## src/rtl/mastermind_pkg.sv

```systemverilog
// Shared definitions for the mastermind game blocks: timer state encoding
// and the default tick divider length (one second at 50 MHz).
package mastermind_pkg;

    localparam int DIV_COUNT_DEFAULT = 50_000_000;

    typedef enum logic [1:0] {
        ST_IDLE    = 2'd0,
        ST_RUN     = 2'd1,
        ST_PAUSE   = 2'd2,
        ST_EXPIRED = 2'd3
    } timer_state_e;

    // Counter width able to hold 0..n-1; never narrower than one bit.
    function automatic int div_width(input int n);
        return (n < 2) ? 1 : $clog2(n);
    endfunction

endpackage : mastermind_pkg

```

## src/rtl/guess_timer_ctrl_if.sv

```systemverilog
// Command and status bundle of the guess timer: the game logic (master)
// issues commands, the timer (slave) reports the countdown.
interface guess_timer_ctrl_if #(
    parameter int TIME_W = 6
) ();

    logic              start;
    logic              stop;
    logic              pause;
    logic              resume;
    logic [TIME_W-1:0] load_secs;
    logic [TIME_W-1:0] time_left;
    logic              tick;
    logic              expired;
    logic              running;
    logic              timeout;

    modport master (
        output start, stop, pause, resume, load_secs,
        input  time_left, tick, expired, running, timeout
    );

    modport slave (
        input  start, stop, pause, resume, load_secs,
        output time_left, tick, expired, running, timeout
    );

endinterface : guess_timer_ctrl_if

```

## src/rtl/tick_divider.sv

```systemverilog
// Free-running cycle divider: counts 0..DIV_COUNT-1 while enabled, holds
// otherwise, and flags the last count so the owner can act on the wrap edge.
module tick_divider
    import mastermind_pkg::*;
#(
    parameter int DIV_COUNT = DIV_COUNT_DEFAULT
) (
    input  logic clock,
    input  logic reset_n,
    input  logic enable,
    input  logic clear,
    output logic tick_o
);

    localparam int             Q_W    = div_width(DIV_COUNT);
    localparam logic [Q_W-1:0] Q_LAST = Q_W'(DIV_COUNT - 1);

    logic [Q_W-1:0] q;

    // NOTE: sequential state is updated with non-blocking assignments so every
    // flop samples pre-edge values regardless of process evaluation order.
    always_ff @(posedge clock or negedge reset_n) begin
        if (!reset_n) begin
            q <= '0;
        end else if (clear) begin
            q <= '0;
        end else if (enable) begin
            q <= (q == Q_LAST) ? '0 : q + 1'b1;
        end
    end

    // Combinational on purpose: the controller must see the wrap on the same edge.
    assign tick_o = enable && (q == Q_LAST);

endmodule : tick_divider

```

## src/rtl/guess_timer_ctrl.sv

```systemverilog
// Countdown timer for a guess round: loads a number of seconds, decrements
// once per divider wrap, and supports pause/resume, abort and restart.
module guess_timer_ctrl
    import mastermind_pkg::*;
#(
    parameter int DIV_COUNT = DIV_COUNT_DEFAULT,
    parameter int TIME_W    = 6
) (
    input  logic              clock,
    input  logic              reset_n,
    guess_timer_ctrl_if.slave bus
);

    timer_state_e      state;
    timer_state_e      state_next;
    logic [TIME_W-1:0] time_left_q;
    logic [TIME_W-1:0] time_left_next;
    logic              tick_q;
    logic              tick_next;
    logic              expired_q;
    logic              expired_next;
    logic              running_q;
    logic              timeout_q;

    logic start_ok;
    logic div_enable;
    logic div_clear;
    logic div_tick;

    // A start with zero seconds is not a valid command and is dropped entirely.
    assign start_ok   = bus.start && (bus.load_secs != '0);
    assign div_enable = (state == ST_RUN);
    assign div_clear  = bus.stop || start_ok ||
                        (state == ST_IDLE) || (state == ST_EXPIRED);

    tick_divider #(
        .DIV_COUNT (DIV_COUNT)
    ) u_tick_divider (
        .clock   (clock),
        .reset_n (reset_n),
        .enable  (div_enable),
        .clear   (div_clear),
        .tick_o  (div_tick)
    );

    always_comb begin
        // NOTE: every signal written here gets a default first, so no path
        // through the branches below can leave it unassigned and infer a latch.
        state_next     = state;
        time_left_next = time_left_q;
        tick_next      = 1'b0;
        expired_next   = 1'b0;

        if (bus.stop) begin
            state_next     = ST_IDLE;
            time_left_next = '0;
        end else if (start_ok) begin
            state_next     = ST_RUN;
            time_left_next = bus.load_secs;
        end else begin
            unique case (state)
                ST_RUN: begin
                    if (bus.pause) begin
                        state_next = ST_PAUSE;
                    end
                    // A tick due on the pause edge still counts; expiry overrides pause.
                    if (div_tick && (time_left_q != '0)) begin
                        tick_next      = 1'b1;
                        time_left_next = time_left_q - 1'b1;
                        if (time_left_q == TIME_W'(1)) begin
                            expired_next = 1'b1;
                            state_next   = ST_EXPIRED;
                        end
                    end
                end
                ST_PAUSE: begin
                    if (bus.resume) begin
                        state_next = ST_RUN;
                    end
                end
                ST_EXPIRED: begin
                    time_left_next = '0;
                end
                default: begin
                    state_next = ST_IDLE;
                end
            endcase
        end
    end

    always_ff @(posedge clock or negedge reset_n) begin
        if (!reset_n) begin
            state       <= ST_IDLE;
            time_left_q <= '0;
            tick_q      <= 1'b0;
            expired_q   <= 1'b0;
            running_q   <= 1'b0;
            timeout_q   <= 1'b0;
        end else begin
            state       <= state_next;
            time_left_q <= time_left_next;
            tick_q      <= tick_next;
            expired_q   <= expired_next;
            running_q   <= (state_next == ST_RUN);
            timeout_q   <= (state_next == ST_EXPIRED);
        end
    end

    assign bus.time_left = time_left_q;
    assign bus.tick      = tick_q;
    assign bus.expired   = expired_q;
    assign bus.running   = running_q;
    assign bus.timeout   = timeout_q;

endmodule : guess_timer_ctrl
```

## src/flat_wrapper.sv

```systemverilog
// flat-port wrapper written by rule: the top's interface ports become plain ports
module guess_timer_ctrl_flat import mastermind_pkg::*;
#(
    parameter int DIV_COUNT = DIV_COUNT_DEFAULT,
    parameter int TIME_W    = 6
)
  (clock, reset_n, bus_start, bus_stop, bus_pause, bus_resume, bus_load_secs, bus_time_left, bus_tick, bus_expired, bus_running, bus_timeout);
  guess_timer_ctrl_if #(.TIME_W(TIME_W)) bus_i ();
  input  logic clock;
  input  logic reset_n;
  input wire logic [$bits(bus_i.start)-1:0] bus_start;
  input wire logic [$bits(bus_i.stop)-1:0] bus_stop;
  input wire logic [$bits(bus_i.pause)-1:0] bus_pause;
  input wire logic [$bits(bus_i.resume)-1:0] bus_resume;
  input wire logic [$bits(bus_i.load_secs)-1:0] bus_load_secs;
  output wire logic [$bits(bus_i.time_left)-1:0] bus_time_left;
  output wire logic [$bits(bus_i.tick)-1:0] bus_tick;
  output wire logic [$bits(bus_i.expired)-1:0] bus_expired;
  output wire logic [$bits(bus_i.running)-1:0] bus_running;
  output wire logic [$bits(bus_i.timeout)-1:0] bus_timeout;
  assign bus_i.start = bus_start;
  assign bus_i.stop = bus_stop;
  assign bus_i.pause = bus_pause;
  assign bus_i.resume = bus_resume;
  assign bus_i.load_secs = bus_load_secs;
  assign bus_time_left = bus_i.time_left;
  assign bus_tick = bus_i.tick;
  assign bus_expired = bus_i.expired;
  assign bus_running = bus_i.running;
  assign bus_timeout = bus_i.timeout;
  guess_timer_ctrl #(.DIV_COUNT(DIV_COUNT), .TIME_W(TIME_W)) u_core (.clock(clock), .reset_n(reset_n), .bus(bus_i));
endmodule
```

## config.mk

```make
export PLATFORM = ihp-sg13g2
export DESIGN_NAME = guess_timer_ctrl_flat
export DESIGN_NICKNAME = d
export VERILOG_FILES = /design/src/rtl/mastermind_pkg.sv /design/src/rtl/guess_timer_ctrl_if.sv /design/src/rtl/tick_divider.sv /design/src/rtl/guess_timer_ctrl.sv /design/src/flat_wrapper.sv
export SDC_FILE = /design/constraint.sdc
export NUM_CORES = 1
export LEC_CHECK = 0
export ABC_AREA = 1
export BUFFER_PORTS_ARGS = -buffer_cell sg13g2_buf_2
export CORE_UTILIZATION = 45
export CTS_CLUSTER_DIAMETER = 120
export DETAILED_ROUTE_END_ITERATION = 8
export GPL_ROUTABILITY_DRIVEN = 0
export PLACE_DENSITY = 0.73
export SLEW_MARGIN = 20
export SYNTH_ARGS = -nofsm -noshare
export SYNTH_HDL_FRONTEND = slang
export SYNTH_SLANG_ARGS = --single-unit
```

## constraint.sdc

```tcl
create_clock -name clock -period 2.1 [get_ports clock]
set_input_delay 0.105 -clock clock [delete_from_list [all_inputs] [get_ports clock]]
set_output_delay 0.105 -clock clock [all_outputs]
set_load 0.05 [all_outputs]
```

## Word-level counts from Yosys, hierarchy flattened

Index checks and enable logic that the tools add are counted.

| cells by class | value |
|---|---|
| add/subtract/negate cells | 2 |
| equal/unequal tests | 8 |
| mux-type cells | 23 |
| reductions and logical operators | 12 |

Operators with widths:

| cell | count |
|---|---|
| 26-bit 2-to-1 mux | 3 |
| 26-bit by 1-bit adder with 26-bit output (second input constant) | 1 |
| 26-bit equality test (second input constant) | 1 |
| 6-bit 2-to-1 mux | 3 |
| 2-bit 2-to-1 mux | 6 |
| 6-bit case mux with 2 select lines | 1 |
| 6-bit nonzero test | 2 |
| 1-bit 2-to-1 mux | 9 |
| 2-bit equality test (second input constant) | 3 |
| 6-bit by 1-bit equality test with 1-bit output (second input constant) | 1 |
| 2-bit case mux with 3 select lines | 1 |
| 6-bit by 1-bit subtractor with 6-bit output (second input constant) | 1 |
| 2-bit by 1-bit equality test with 1-bit output (second input constant) | 2 |
| 4-bit by 2-bit != test with 1-bit output (second input constant) | 1 |
| 4-bit nonzero test | 1 |
| 1-bit logical AND | 3 |
| 1-bit logical OR | 3 |
| 2-bit logical NOT | 1 |
| 2-bit AND reduction | 1 |
| 2-bit nonzero test | 1 |

| word-level totals | value |
|---|---|
| bits in registers | 38 |
| input bits | 12 |
| output and inout port bits | 10 |

## Longest topological paths before layout

Gate-level depths: netlist of the first run.

| depth | value |
|---|---|
| word-level depth | 8 |
| depth in mapped cells | 12 |
| depth with buffers taken out | 11 |

## By module

From an unflattened synthesis of the first run, not the netlist that was laid out.

| second synthesis, totals | value |
|---|---|
| cells, all modules | 276 |
| area, all modules | 3881.0 µm² |

Modules (own cells, without submodules):

| module | instances | cells each | area each (µm²) | sequential area each (µm²) |
|---|---|---|---|---|
| tick_divider | 1 | 178 | 2518.3 | 1273.7 |
| guess_timer_ctrl | 1 | 98 | 1362.6 | 587.9 |

## Worst setup path after synthesis of the first run

OpenSTA, ideal clock, no wires.

| timing path | value |
|---|---|
| path type | flip-flop to flip-flop |
| from | register u_core.time_left_q[1] (netlist: u_core.bus.time_left[1]) |
| to | register u_core.timeout_q (netlist: u_core.bus.timeout) |
| library setup time | 0.117 ns |
| arrival time | 1.194 ns |
| data required time | 1.983 ns |
| path slack | 0.790 ns |
| cell stages (with the launch flop) | 11 |
| cell sequence | dfrbpq_1 > nor2_1 > nand2_1 > nor2_1 > nand2b_1 > o21ai_1 > nand2b_2 > nor2_2 > o21ai_1 > a21oi_2 > and2_1 |

| on the way | value |
|---|---|
| word-level cells in the longest chain between the ends | 7 |
| elaborated cells between the ends (all ways) | 9 |

Ends and longest elaborated chain:

| what | RTL line | RTL |
|---|---|---|
| start: declaration | guess_timer_ctrl.sv:16 | `logic [TIME_W-1:0] time_left_q;` |
| start signal: assignment | guess_timer_ctrl.sv:101 | `time_left_q <= time_left_next;` |
| 6-bit by 1-bit equality test with 1-bit output or 6-bit nonzero test (tied branches) | guess_timer_ctrl.sv:70, guess_timer_ctrl.sv:67 |  |
| 2-bit 2-to-1 mux or 1-bit logical AND (tied branches) | guess_timer_ctrl.sv:70, guess_timer_ctrl.sv:67 |  |
| 2-bit 2-to-1 mux * | guess_timer_ctrl.sv:67 | `if (div_tick && (time_left_q != '0)) begin` |
| 2-bit case mux with 3 select lines * | guess_timer_ctrl.sv:61 | `unique case (state)` |
| 2-bit 2-to-1 mux * | guess_timer_ctrl.sv:57 | `end else if (start_ok) begin` |
| 2-bit 2-to-1 mux * | guess_timer_ctrl.sv:54 | `if (bus.stop) begin` |
| via u_core.state_next[1] | guess_timer_ctrl.sv:15 | `timer_state_e state_next;` |
| 2-bit equality test * | guess_timer_ctrl.sv:105 | `timeout_q <= (state_next == ST_EXPIRED);` |
| end signal: assignment | guess_timer_ctrl.sv:105 |  |
| end: declaration | guess_timer_ctrl.sv:23 | `logic timeout_q;` |

The timed path passes the listed nets; every way through them passes the cells marked *.
A chain may end at the register's enable or synchronous reset.

## Final worst setup path of the first run

| timing path | value |
|---|---|
| from | register u_core.state[1] |
| to | register u_core.u_tick_divider.q[15] |

| on the way | value |
|---|---|
| word-level cells in the longest chain between the ends | 4 |
| elaborated cells between the ends (all ways) | 7 |

Ends and longest elaborated chain:

| what | RTL line | RTL |
|---|---|---|
| start: declaration | guess_timer_ctrl.sv:14 | `timer_state_e state;` |
| start signal: assignment | guess_timer_ctrl.sv:100 | `state <= state_next;` |
| 2-bit logical NOT | guess_timer_ctrl.sv:34 | `(state == ST_IDLE) \|\| (state == ST_EXPIRED);` |
| 1-bit logical OR | guess_timer_ctrl.sv:33 | `assign div_clear = bus.stop \|\| start_ok \|\|` |
| 1-bit logical OR | guess_timer_ctrl.sv:34 |  |
| 26-bit 2-to-1 mux or 2-bit nonzero test (tied branches) | n/a |  |
| end signal: assignment | tick_divider.sv:28 | `q <= (q == Q_LAST) ? '0 : q + 1'b1;` |
| end: declaration | tick_divider.sv:18 | `logic [Q_W-1:0] q;` |

Several ways; a longest one is shown, not always the timed one.

==> flow_metrics.tcl, run 1 <==
set metrics [dict create \
    die_w_um 124 \
    r2r_start "u_core.state[1]" \
    timing.fmax_mhz 674 \
    synth_area_leaders "dfrbpq_1 (52%), nor2_1 (6.5%), nor3_1 (5.9%)" \
    htreeDepth 3 \
    synth_area_leader_cell "dfrbpq_1" \
    drc 0 \
    cts_resized 0 \
    irDropWorstVdd_mv 2.79 \
    antenna_cells 0 \
    yosys_warnings 1 \
    track_usage_pct 5.40 \
    p_sw_share_pct 17.4 \
    finalHoldViolCount 0 \
    grt_pass1_wl_um 9270 \
    comb_power_share_pct 8.7 \
    synth_fp_nets 244 \
    dp_hpwl_um 4380 \
    synthTopCellsByCount "dfrbpq_1 (38), nor2_1 (32), inv_1 (29), nand2_1 (27), nor3_1 (23)" \
    cts_buffers 9 \
    criticalPathCategory "flip-flop to flip-flop" \
    r2r-end "u_core.u_tick_divider.q[15]" \
    critPathCaptureType "flip-flop" \
    p_seq_share_pct 69.7 \
    path_max_fanout 8 \
    clk_pin_slew_ns 0.04 \
    die_y_um 124 \
    wl_um 5630 \
    grt_pass1_vias 1649 \
    critPathRequiredTime_ns 2.19 \
    fillers 452 \
    wl_per_cell_um 20.8 \
    initial_core_util_pct 46.3 \
    ant_nets 0 \
    setup_viol 0 \
    synthDistinctLibCells 26 \
    overflow 0 \
    dr_total_vias 1555 \
    r2r_slack_ns 0.62 \
    p_leak_nw 247 \
    pwr-share-clk_pct 21.6 \
    status "finished clean" \
    reg2regPathDepth 9 \
    path_cells "inv_1 -> nor2_1 -> nand3_1 -> inv_1 -> nor2_2 -> a21oi_2 -> inv_2 -> buf_1 -> nor3_1" \
    min_period_ns 1.48 \
    areaGrowthSynthToFinish_pct 10.4 \
    synth_flop_cell "dfrbpq_1" \
    cts_sinks 38 \
    insertion_delay_ns 0.23 \
    finClkSkew_ns 0.00641 \
    multiInputGateArea_um2 1510 \
    cts_buffer_depth 2 \
    cts_setup_buffers 0 \
    synth-seq-cells 38 \
    drv_slew 0 \
    ios 22 \
    drv_fanout 0 \
    drive_gt1_share_pct 19.3 \
    syn_inst 232 \
    final.period_utilization_pct 70.7 \
    ctsHoldBuffers 0 \
    tightest_slew_ns 0.332 \
    die_area_um2 15300 \
    cp_common_cell "inv_1" \
    finalNetCount 282 \
    drtIter0Drc 106 \
    startpoint_type "flip-flop" \
    fp-row-count 23 \
    rsz0062_at_grt "no" \
    synth_top_area_share_pct 52.4 \
    viasPerCell 5.76 \
    tritoncts "done" \
    slew_headroom_pct 86.7 \
    p_int_w 0.00121 \
    avgSynthCellArea_um2 15.3 \
    tns_ns 0 \
    syn-cell-area_um2 3550 \
    port_buffers 21 \
    post-synth-top-count-cell "dfrbpq_1" \
    seq_area_frac_synth_pct 52.4 \
    powerDensity_nw_per_um2 374 \
    hp-class "primary input to asynchronous set/reset pin" \
    ff_latch_area_um2 1860 \
    core_um2 7680 \
    antenna_found_initial 0 \
    drt_pass1_iterations 4 \
    slowest_stage "nand3_1" \
    p_switching_w 0.000255 \
    drv_cap 0 \
    holdWs_ns 0.0961 \
    grt_start_max_net_pins 9 \
    arrival_ns 1.58 \
    clock-root-buffer "buf_4" \
    nWellTaps 0 \
    max_stage_delay_ns 0.31 \
]
-- logic make-up after synthesis --
logic type / synth area share (%)
and+or+nand+nor: 31.4
DFF: 52.4
buffers and inverters: 5.26
AOI/OAI and AO/OA: 8.52
xor gates and xnor gates: 2.45
-- critical path: cells and delay by family (launching register included) --
family / cells / cell delay (ns)
flops: 1 / 0.20
simple gates: 4 / 0.58
compound gates: 1 / 0.10
buf+inv: 4 / 0.47
-- state kept, by name, indices dropped and copies added, names as in the netlist --
signal and cells:
u_core.u_tick_divider.q 26, u_core.bus.time_left 6, u_core.state 2, u_core.bus.expired 1, u_core.bus.running 1, u_core.bus.tick 1, u_core.bus.timeout 1
-- metal layers --
metal / vias up / GRT usage (%) / routed length (um)
Metal1: 873 / - / -
Metal2: 671 / 13.9 / 3120
Metal3: 11 / 8.44 / 2430
Metal4: 0 / 0 / 75
Metal5: - / 0 / 0
-- power by group through the flow --
stage               Clock, W  Sequential (W)  Combinational, W
finish              0.000317         0.00102          0.000128
global route        0.000356         0.00103          0.000140
CTS                 0.000329         0.00102          0.000129
detailed placement         0         0.00104          0.000128
global placement           0         0.00104          0.000127
floorplan                  0         0.00106         0.0000583
-- worst max-delay path by stage --
stage | startpoint | endpoint
2_1_floorplan | u_core.bus.time_left[1] | u_core.bus.timeout
3_3_place_gp | bus_load_secs[2] | u_core.u_tick_divider.q[12]
3_5_place_dp | bus_load_secs[3] | u_core.u_tick_divider.q[12]
4_1_cts | u_core.state[1] | u_core.u_tick_divider.q[15]
5_1_grt | u_core.state[1] | u_core.u_tick_divider.q[13]
6_report | u_core.state[1] | u_core.u_tick_divider.q[15]
-- final cells by class --
type	instances	share of cell area [%]
Sequential cell	38	47.4
Inverter	31	4.39
Timing Repair Buffer	28	6.20
Clock buffer	9	3.33
Multi-Input combinational cell	162	38.4
Clock inverter	2	0.277
-- stage by stage --
step,setup slack (ns),cells,instance area (um2),power [W],util (%)
2_1_floorplan,0.790,232,3550,0.00112,-
3_3_place_gp,0.622,259,3780,0.00116,49.3
3_5_place_dp,0.571,259,3780,0.00116,49.3
4_1_cts,0.605,270,3920,0.00148,51.1
5_1_grt,0.409,270,3920,0.00152,51.1
6_report,0.616,270,3920,0.00147,51.1
-- cell usage in the layout (no fill, tap or decap) --
master	count
a21oi_1	7
nor3_1	23
nor3_2	4
buf_4	9
nor2_2	6
nor2_1	32
a22oi_1	6
inv_2	2
nand4_1	4
and2_1	5
buf_2	22
xnor2_1	5
and3_1	2
dfrbpq_1	38
nand3_1	7
buf_1	6
xor2_1	1
nand2b_1	1
a221oi_1	1
nor2b_1	5
a21o_1	1
o21ai_1	13
a21oi_2	2
nand2_2	5
nor4_1	3
nand2_1	27
nand2b_2	2
inv_1	31
No activity file was read; power rests on OpenSTA's default activity.
==> inputs of run 2 (changes only) <==
- clock period: 2.1 -> 1.4 ns (I/O delays scaled with it)
==> run 2 against run 1 <==
- maximum frequency is 8.8% higher
- flip-flop and latch count unchanged
- register-to-register slack got worse by 0.58 ns
- largest power group unchanged
- critical endpoint is now u_core.u_tick_divider.q[19]
- first-iteration DRC count grew 33%
- largest cell class unchanged
- clock power is 49% higher
- hold slack worse by 0.032 ns
- sequential power grew 50%
- cell count grew 11%
==> flow_metrics.tcl, run 2 (synthesized netlist as in run 1, its figures left out) <==
set metrics [dict create \
    status "finished clean" \
    ios 22 \
    viasPerCell 5.80 \
    drt_pass1_iterations 4 \
    finalNetCount 311 \
    min_period_ns 1.36 \
    nWellTaps 0 \
    finalHoldViolCount 0 \
    grt_start_max_net_pins 9 \
    setup_viol 0 \
    cts_buffer_depth 2 \
    drtIter0Drc 141 \
    largest_reg_flops 26 \
    layout_common_cells "buf_1 (35), nor2_1 (30), dfrbpq_1 (30)" \
    crit_buf_inv 1 \
    arrival_ns 1.47 \
    die_y_um 124 \
    drive_gt1_share_pct 24.1 \
    wl_per_cell_um 20.2 \
    p_leak_nw 230 \
    overflow 0 \
    cts_buffers 9 \
    critPathRequiredTime_ns 1.50 \
    cpLargestDelayFamily "simple AND/OR/NAND/NOR gates" \
    place_area_um2 3860 \
    holdWs_ns 0.0642 \
    clock-root-buffer "buf_4" \
    antenna_found_initial 0 \
    insertion_delay_ns 0.22 \
    ff_latch_area_um2 1880 \
    tightest_slew_ns 0.216 \
    drv_cap 0 \
    post-place-ws_ns 0.0229 \
    die_w_um 124 \
    port_buffers 21 \
    clk_pin_slew_ns 0.04 \
    slew_headroom_pct 91.4 \
    fillers 441 \
    initial_core_util_pct 46.3 \
    tritoncts "done" \
    path_cells "nand3_1 -> nor3_2 -> nand4_1 -> inv_1 -> nand3_1 -> nor2_2 -> nand2_2 -> nor3_2 -> nand2b_2 -> a21oi_1" \
    regMostFlops "u_core.u_tick_divider.q" \
    final.period_utilization_pct 97.4 \
    finalInstanceArea_um2 4220 \
    htreeDepth 3 \
    layout_commonest_cell "buf_1" \
    drv_slew 0 \
    multiInputGateArea_um2 1570 \
    ant_nets 0 \
    die_area_um2 15300 \
    fp-row-count 23 \
    rsz0062_at_grt "yes" \
    finClkSkew_ns 0.00555 \
    dr_total_vias 1735 \
    layout_setup_ws_ns 0.0361 \
    max_stage_delay_ns 0.19 \
    grt_pass1_vias 1646 \
    powerDensity_nw_per_um2 527 \
    dp_hpwl_um 4650 \
    slowest_stage "dfrbpq_2" \
    criticalPathCategory "flip-flop to flip-flop" \
    track_usage_pct 5.58 \
    grt_pass1_wl_um 9670 \
    drv_fanout 0 \
    core_um2 7680 \
    hp-class "primary input to asynchronous set/reset pin" \
    wl_um 6040 \
    antenna_cells 0 \
    timing.fmax_mhz 733 \
    path_max_fanout 3 \
    irDropWorstVdd_mv 2.78 \
    startpoint_type "flip-flop" \
    critPathCaptureType "flip-flop" \
    cts_sinks 38 \
    drc 0 \
    areaGrowthSynthToFinish_pct 18.6 \
]
[run 2: cell types whose count changed in the layout (fill, tap and decap cells not counted)]
cell	previous run	this run
inv_1	31	28
nor2_1	32	30
nor4_2	0	3
dfrbpq_1	38	30
inv_2	2	5
buf_1	6	35
nor2_2	6	8
nand2_1	27	25
nor3_1	23	21
nand2_2	5	7
dfrbpq_2	0	8
nor3_2	4	6
nor4_1	3	0
[run 2: metrics by stage]
step	setup TNS, ns	util [%]	instances	power, W
detailed placement	0	50.3	270	0.00175
floorplan	0	-	232	0.00167
finish	0	54.9	299	0.00222
global placement	0	50.3	270	0.00175
CTS	0	52.2	281	0.00223
global route	-0.626	54.9	299	0.00230
[run 2: worst register-to-register path, stage delays in order, from the launching register on]
cell	delay [ns]
dfrbpq_2	0.19
nand3_1	0.11
nor3_2	0.15
nand4_1	0.14
inv_1	0.07
nand3_1	0.09
nor2_2	0.12
nand2_2	0.09
nor3_2	0.14
nand2b_2	0.07
a21oi_1	0.07
[run 2: power breakdown]
part	total [W]	internal, W	switching (W)
logic	0.000215	0.0000777	0.000137
registers	0.00153	0.00152	0.0000177
clock network	0.000473	0.000239	0.000234
total	0.00222	0.00183	0.000388
[run 2: final timing paths]
path	slack (ns)	cells after the start	from	to
setup reg to reg	0.04	10	u_core.u_tick_divider.q[1]	u_core.u_tick_divider.q[19]
max in group asynchronous	0.88	3	reset_n	u_core.u_tick_divider.q[12]
hold reg to reg	0.29	2	u_core.u_tick_divider.q[23]	u_core.u_tick_divider.q[23]
min in group clock	0.09	4	bus_stop	u_core.state[0]
setup / recovery	0.04	10	u_core.u_tick_divider.q[1]	u_core.u_tick_divider.q[19]
hold / removal	0.06	1	reset_n	u_core.state[0]
[run 2: repair_timing]
action,CTS,global route
resized for setup,0,20
hold buffers,0,0
setup buffers,0,18
endpoints found under the setup margin,0,26
[run 2: layer usage]
| layer | share of wire [%] | routed length (um) | track usage, % | vias up |
|---|---|---|---|---|
| Metal2 | 56 | 3350 | 14.6 | 761 |
| Metal4 | 2.7 | 162 | 0 | 0 |
| Metal5 | 0 | 0 | 0 | - |
| Metal1 | - | - | - | 938 |
| Metal3 | 42 | 2520 | 8.51 | 36 |
[run 2: layout make-up]
type	count	share of cell area, %
Sequential cell	38	44.5
Multi-Input combinational cell	162	37.2
Inverter	31	4.22
Clock inverter	2	0.258
Clock buffer	9	3.10
Timing Repair Buffer	57	10.8
==> inputs of run 3 (changes only) <==
- REMOVE_ABC_BUFFERS: default -> 1
==> run 3 against run 2 <==
- combinational power fell by 6%
- die area did not move
- setup slack improved by 0.030 ns
- cell count fell by 4.3%
- largest power group unchanged
==> flow_metrics.tcl, run 3 (synthesized netlist as in run 1, its figures left out) <==
set metrics [dict create \
    status "finished clean" \
    drive_gt1_share_pct 23.8 \
    fin_util_pct 53.3 \
    final.period_utilization_pct 95.3 \
    finalNetCount 298 \
    drv_fanout 0 \
    fp-row-count 23 \
    regMostFlops "u_core.u_tick_divider.q" \
    path_max_fanout 4 \
    timing.fmax_mhz 750 \
    fillers 449 \
    rsz0062_at_grt "yes" \
    antenna_found_initial 0 \
    core_um2 7680 \
    insertion_delay_ns 0.22 \
    ios 22 \
    grt_start_max_net_pins 9 \
    cts_buffer_depth 2 \
    post-place-ws_ns 0.0393 \
    grt_pass1_wl_um 9860 \
    initial_core_util_pct 46.3 \
    die_area_um2 15300 \
    finalHoldViolCount 0 \
    layout_setup_ws_ns 0.0662 \
    drv_slew 0 \
    clk_pin_slew_ns 0.04 \
    layout_common_cells "dfrbpq_1 (31), nor2_1 (30), inv_1 (28)" \
    antenna_cells 0 \
    place_area_um2 3860 \
    ctsHoldBuffers 0 \
    viasPerCell 5.88 \
    powerDensity_nw_per_um2 541 \
    cts_sinks 38 \
    overflow 0 \
    largest_reg_flops 26 \
    irDropWorstVdd_mv 7.44 \
    tritoncts "done" \
    setup_viol 0 \
    ant_nets 0 \
    dr_total_vias 1681 \
    clock-root-buffer "buf_4" \
    areaGrowthSynthToFinish_pct 15.1 \
    port_buffers 21 \
    tns_ns 0 \
    drt_pass1_iterations 4 \
    wl_um 6070 \
    min_period_ns 1.33 \
    p_leak_nw 238 \
    drv_cap 0 \
    drtIter0Drc 112 \
    critPathCaptureType "flip-flop" \
    slew_headroom_pct 90.7 \
    nWellTaps 0 \
    finalInstanceArea_um2 4090 \
    die_w_um 124 \
    startpoint_type "flip-flop" \
    track_usage_pct 5.78 \
    htreeDepth 3 \
    arrival_ns 1.45 \
    tightest_slew_ns 0.233 \
    layout_commonest_cell "dfrbpq_1" \
    hp-class "primary input to asynchronous set/reset pin" \
    die_y_um 124 \
    criticalPathCategory "flip-flop to flip-flop" \
    finClkSkew_ns 0.00417 \
    grt_pass1_vias 1709 \
    cts_buffers 9 \
    dp_hpwl_um 4670 \
    reg2regPathDepth 10 \
    critPathRequiredTime_ns 1.51 \
    wl_per_cell_um 21.2 \
    drc 0 \
]
run 3: final cells by class:
| cell class | instances | area (um2) | share of cell area [%] |
|---|---|---|---|
| Sequential cell | 38 | 1870 | 45.8 |
| Inverter | 31 | 178 | 4.35 |
| Clock inverter | 2 | 10.9 | 0.266 |
| Timing Repair Buffer | 44 | 359 | 8.78 |
| Clock buffer | 9 | 131 | 3.19 |
| Multi-Input combinational cell | 162 | 1540 | 37.6 |
run 3: metrics by stage:
| step | power, W | hold WS [ns] | std cells |
|---|---|---|---|
| finish | 0.00221 | 0.0715 | 286 |
| global route | 0.00230 | 0.0560 | 286 |
| CTS | 0.00223 | 0.0660 | 280 |
| detailed placement | 0.00175 | 0.287 | 269 |
| global placement | 0.00175 | 0.277 | 269 |
| floorplan | 0.00167 | 0.167 | 231 |
run 3: worst paths after layout:
kind,startpoint,end,slack [ns]
worst max-delay path,u_core.u_tick_divider.q[0],u_core.u_tick_divider.q[18],0.07
max in group asynchronous,reset_n,u_core.u_tick_divider.q[16],0.94
worst min register to register,u_core.u_tick_divider.q[20],u_core.u_tick_divider.q[20],0.30
worst max register to register,u_core.u_tick_divider.q[0],u_core.u_tick_divider.q[18],0.07
worst min-delay path,reset_n,u_core.u_tick_divider.q[6],0.07
min in group clock,bus_load_secs[5],u_core.bus.time_left[5],0.08
run 3: per-layer routing:
| metal | wire length [um] | global-route usage (%) | vias up |
|---|---|---|---|
| Metal4 | 147 | 0 | 0 |
| Metal3 | 2650 | 8.85 | 24 |
| Metal5 | 0 | 0 | - |
| Metal2 | 3270 | 15.1 | 754 |
| Metal1 | - | - | 903 |
run 3: worst max-delay path: stages, from the launching register on:
cell      delay [ns]
dfrbpq_2        0.20
nand3_1         0.14
nor3_2          0.17
nand4_1         0.12
inv_1           0.07
nand3_1         0.09
nor2_2          0.09
nand2_2         0.07
nor3_2          0.12
nand2b_2        0.07
nor2b_1         0.08
run 3: power by group:
part	total, W	internal [W]	switching (W)
Combinational	0.000202	0.0000721	0.000130
Clock	0.000475	0.000239	0.000235
Sequential	0.00154	0.00152	0.0000218
run 3: repair_timing:
action,CTS,global route
endpoints found under the setup margin,0,21
setup buffers,0,6
gates resized for setup,0,16
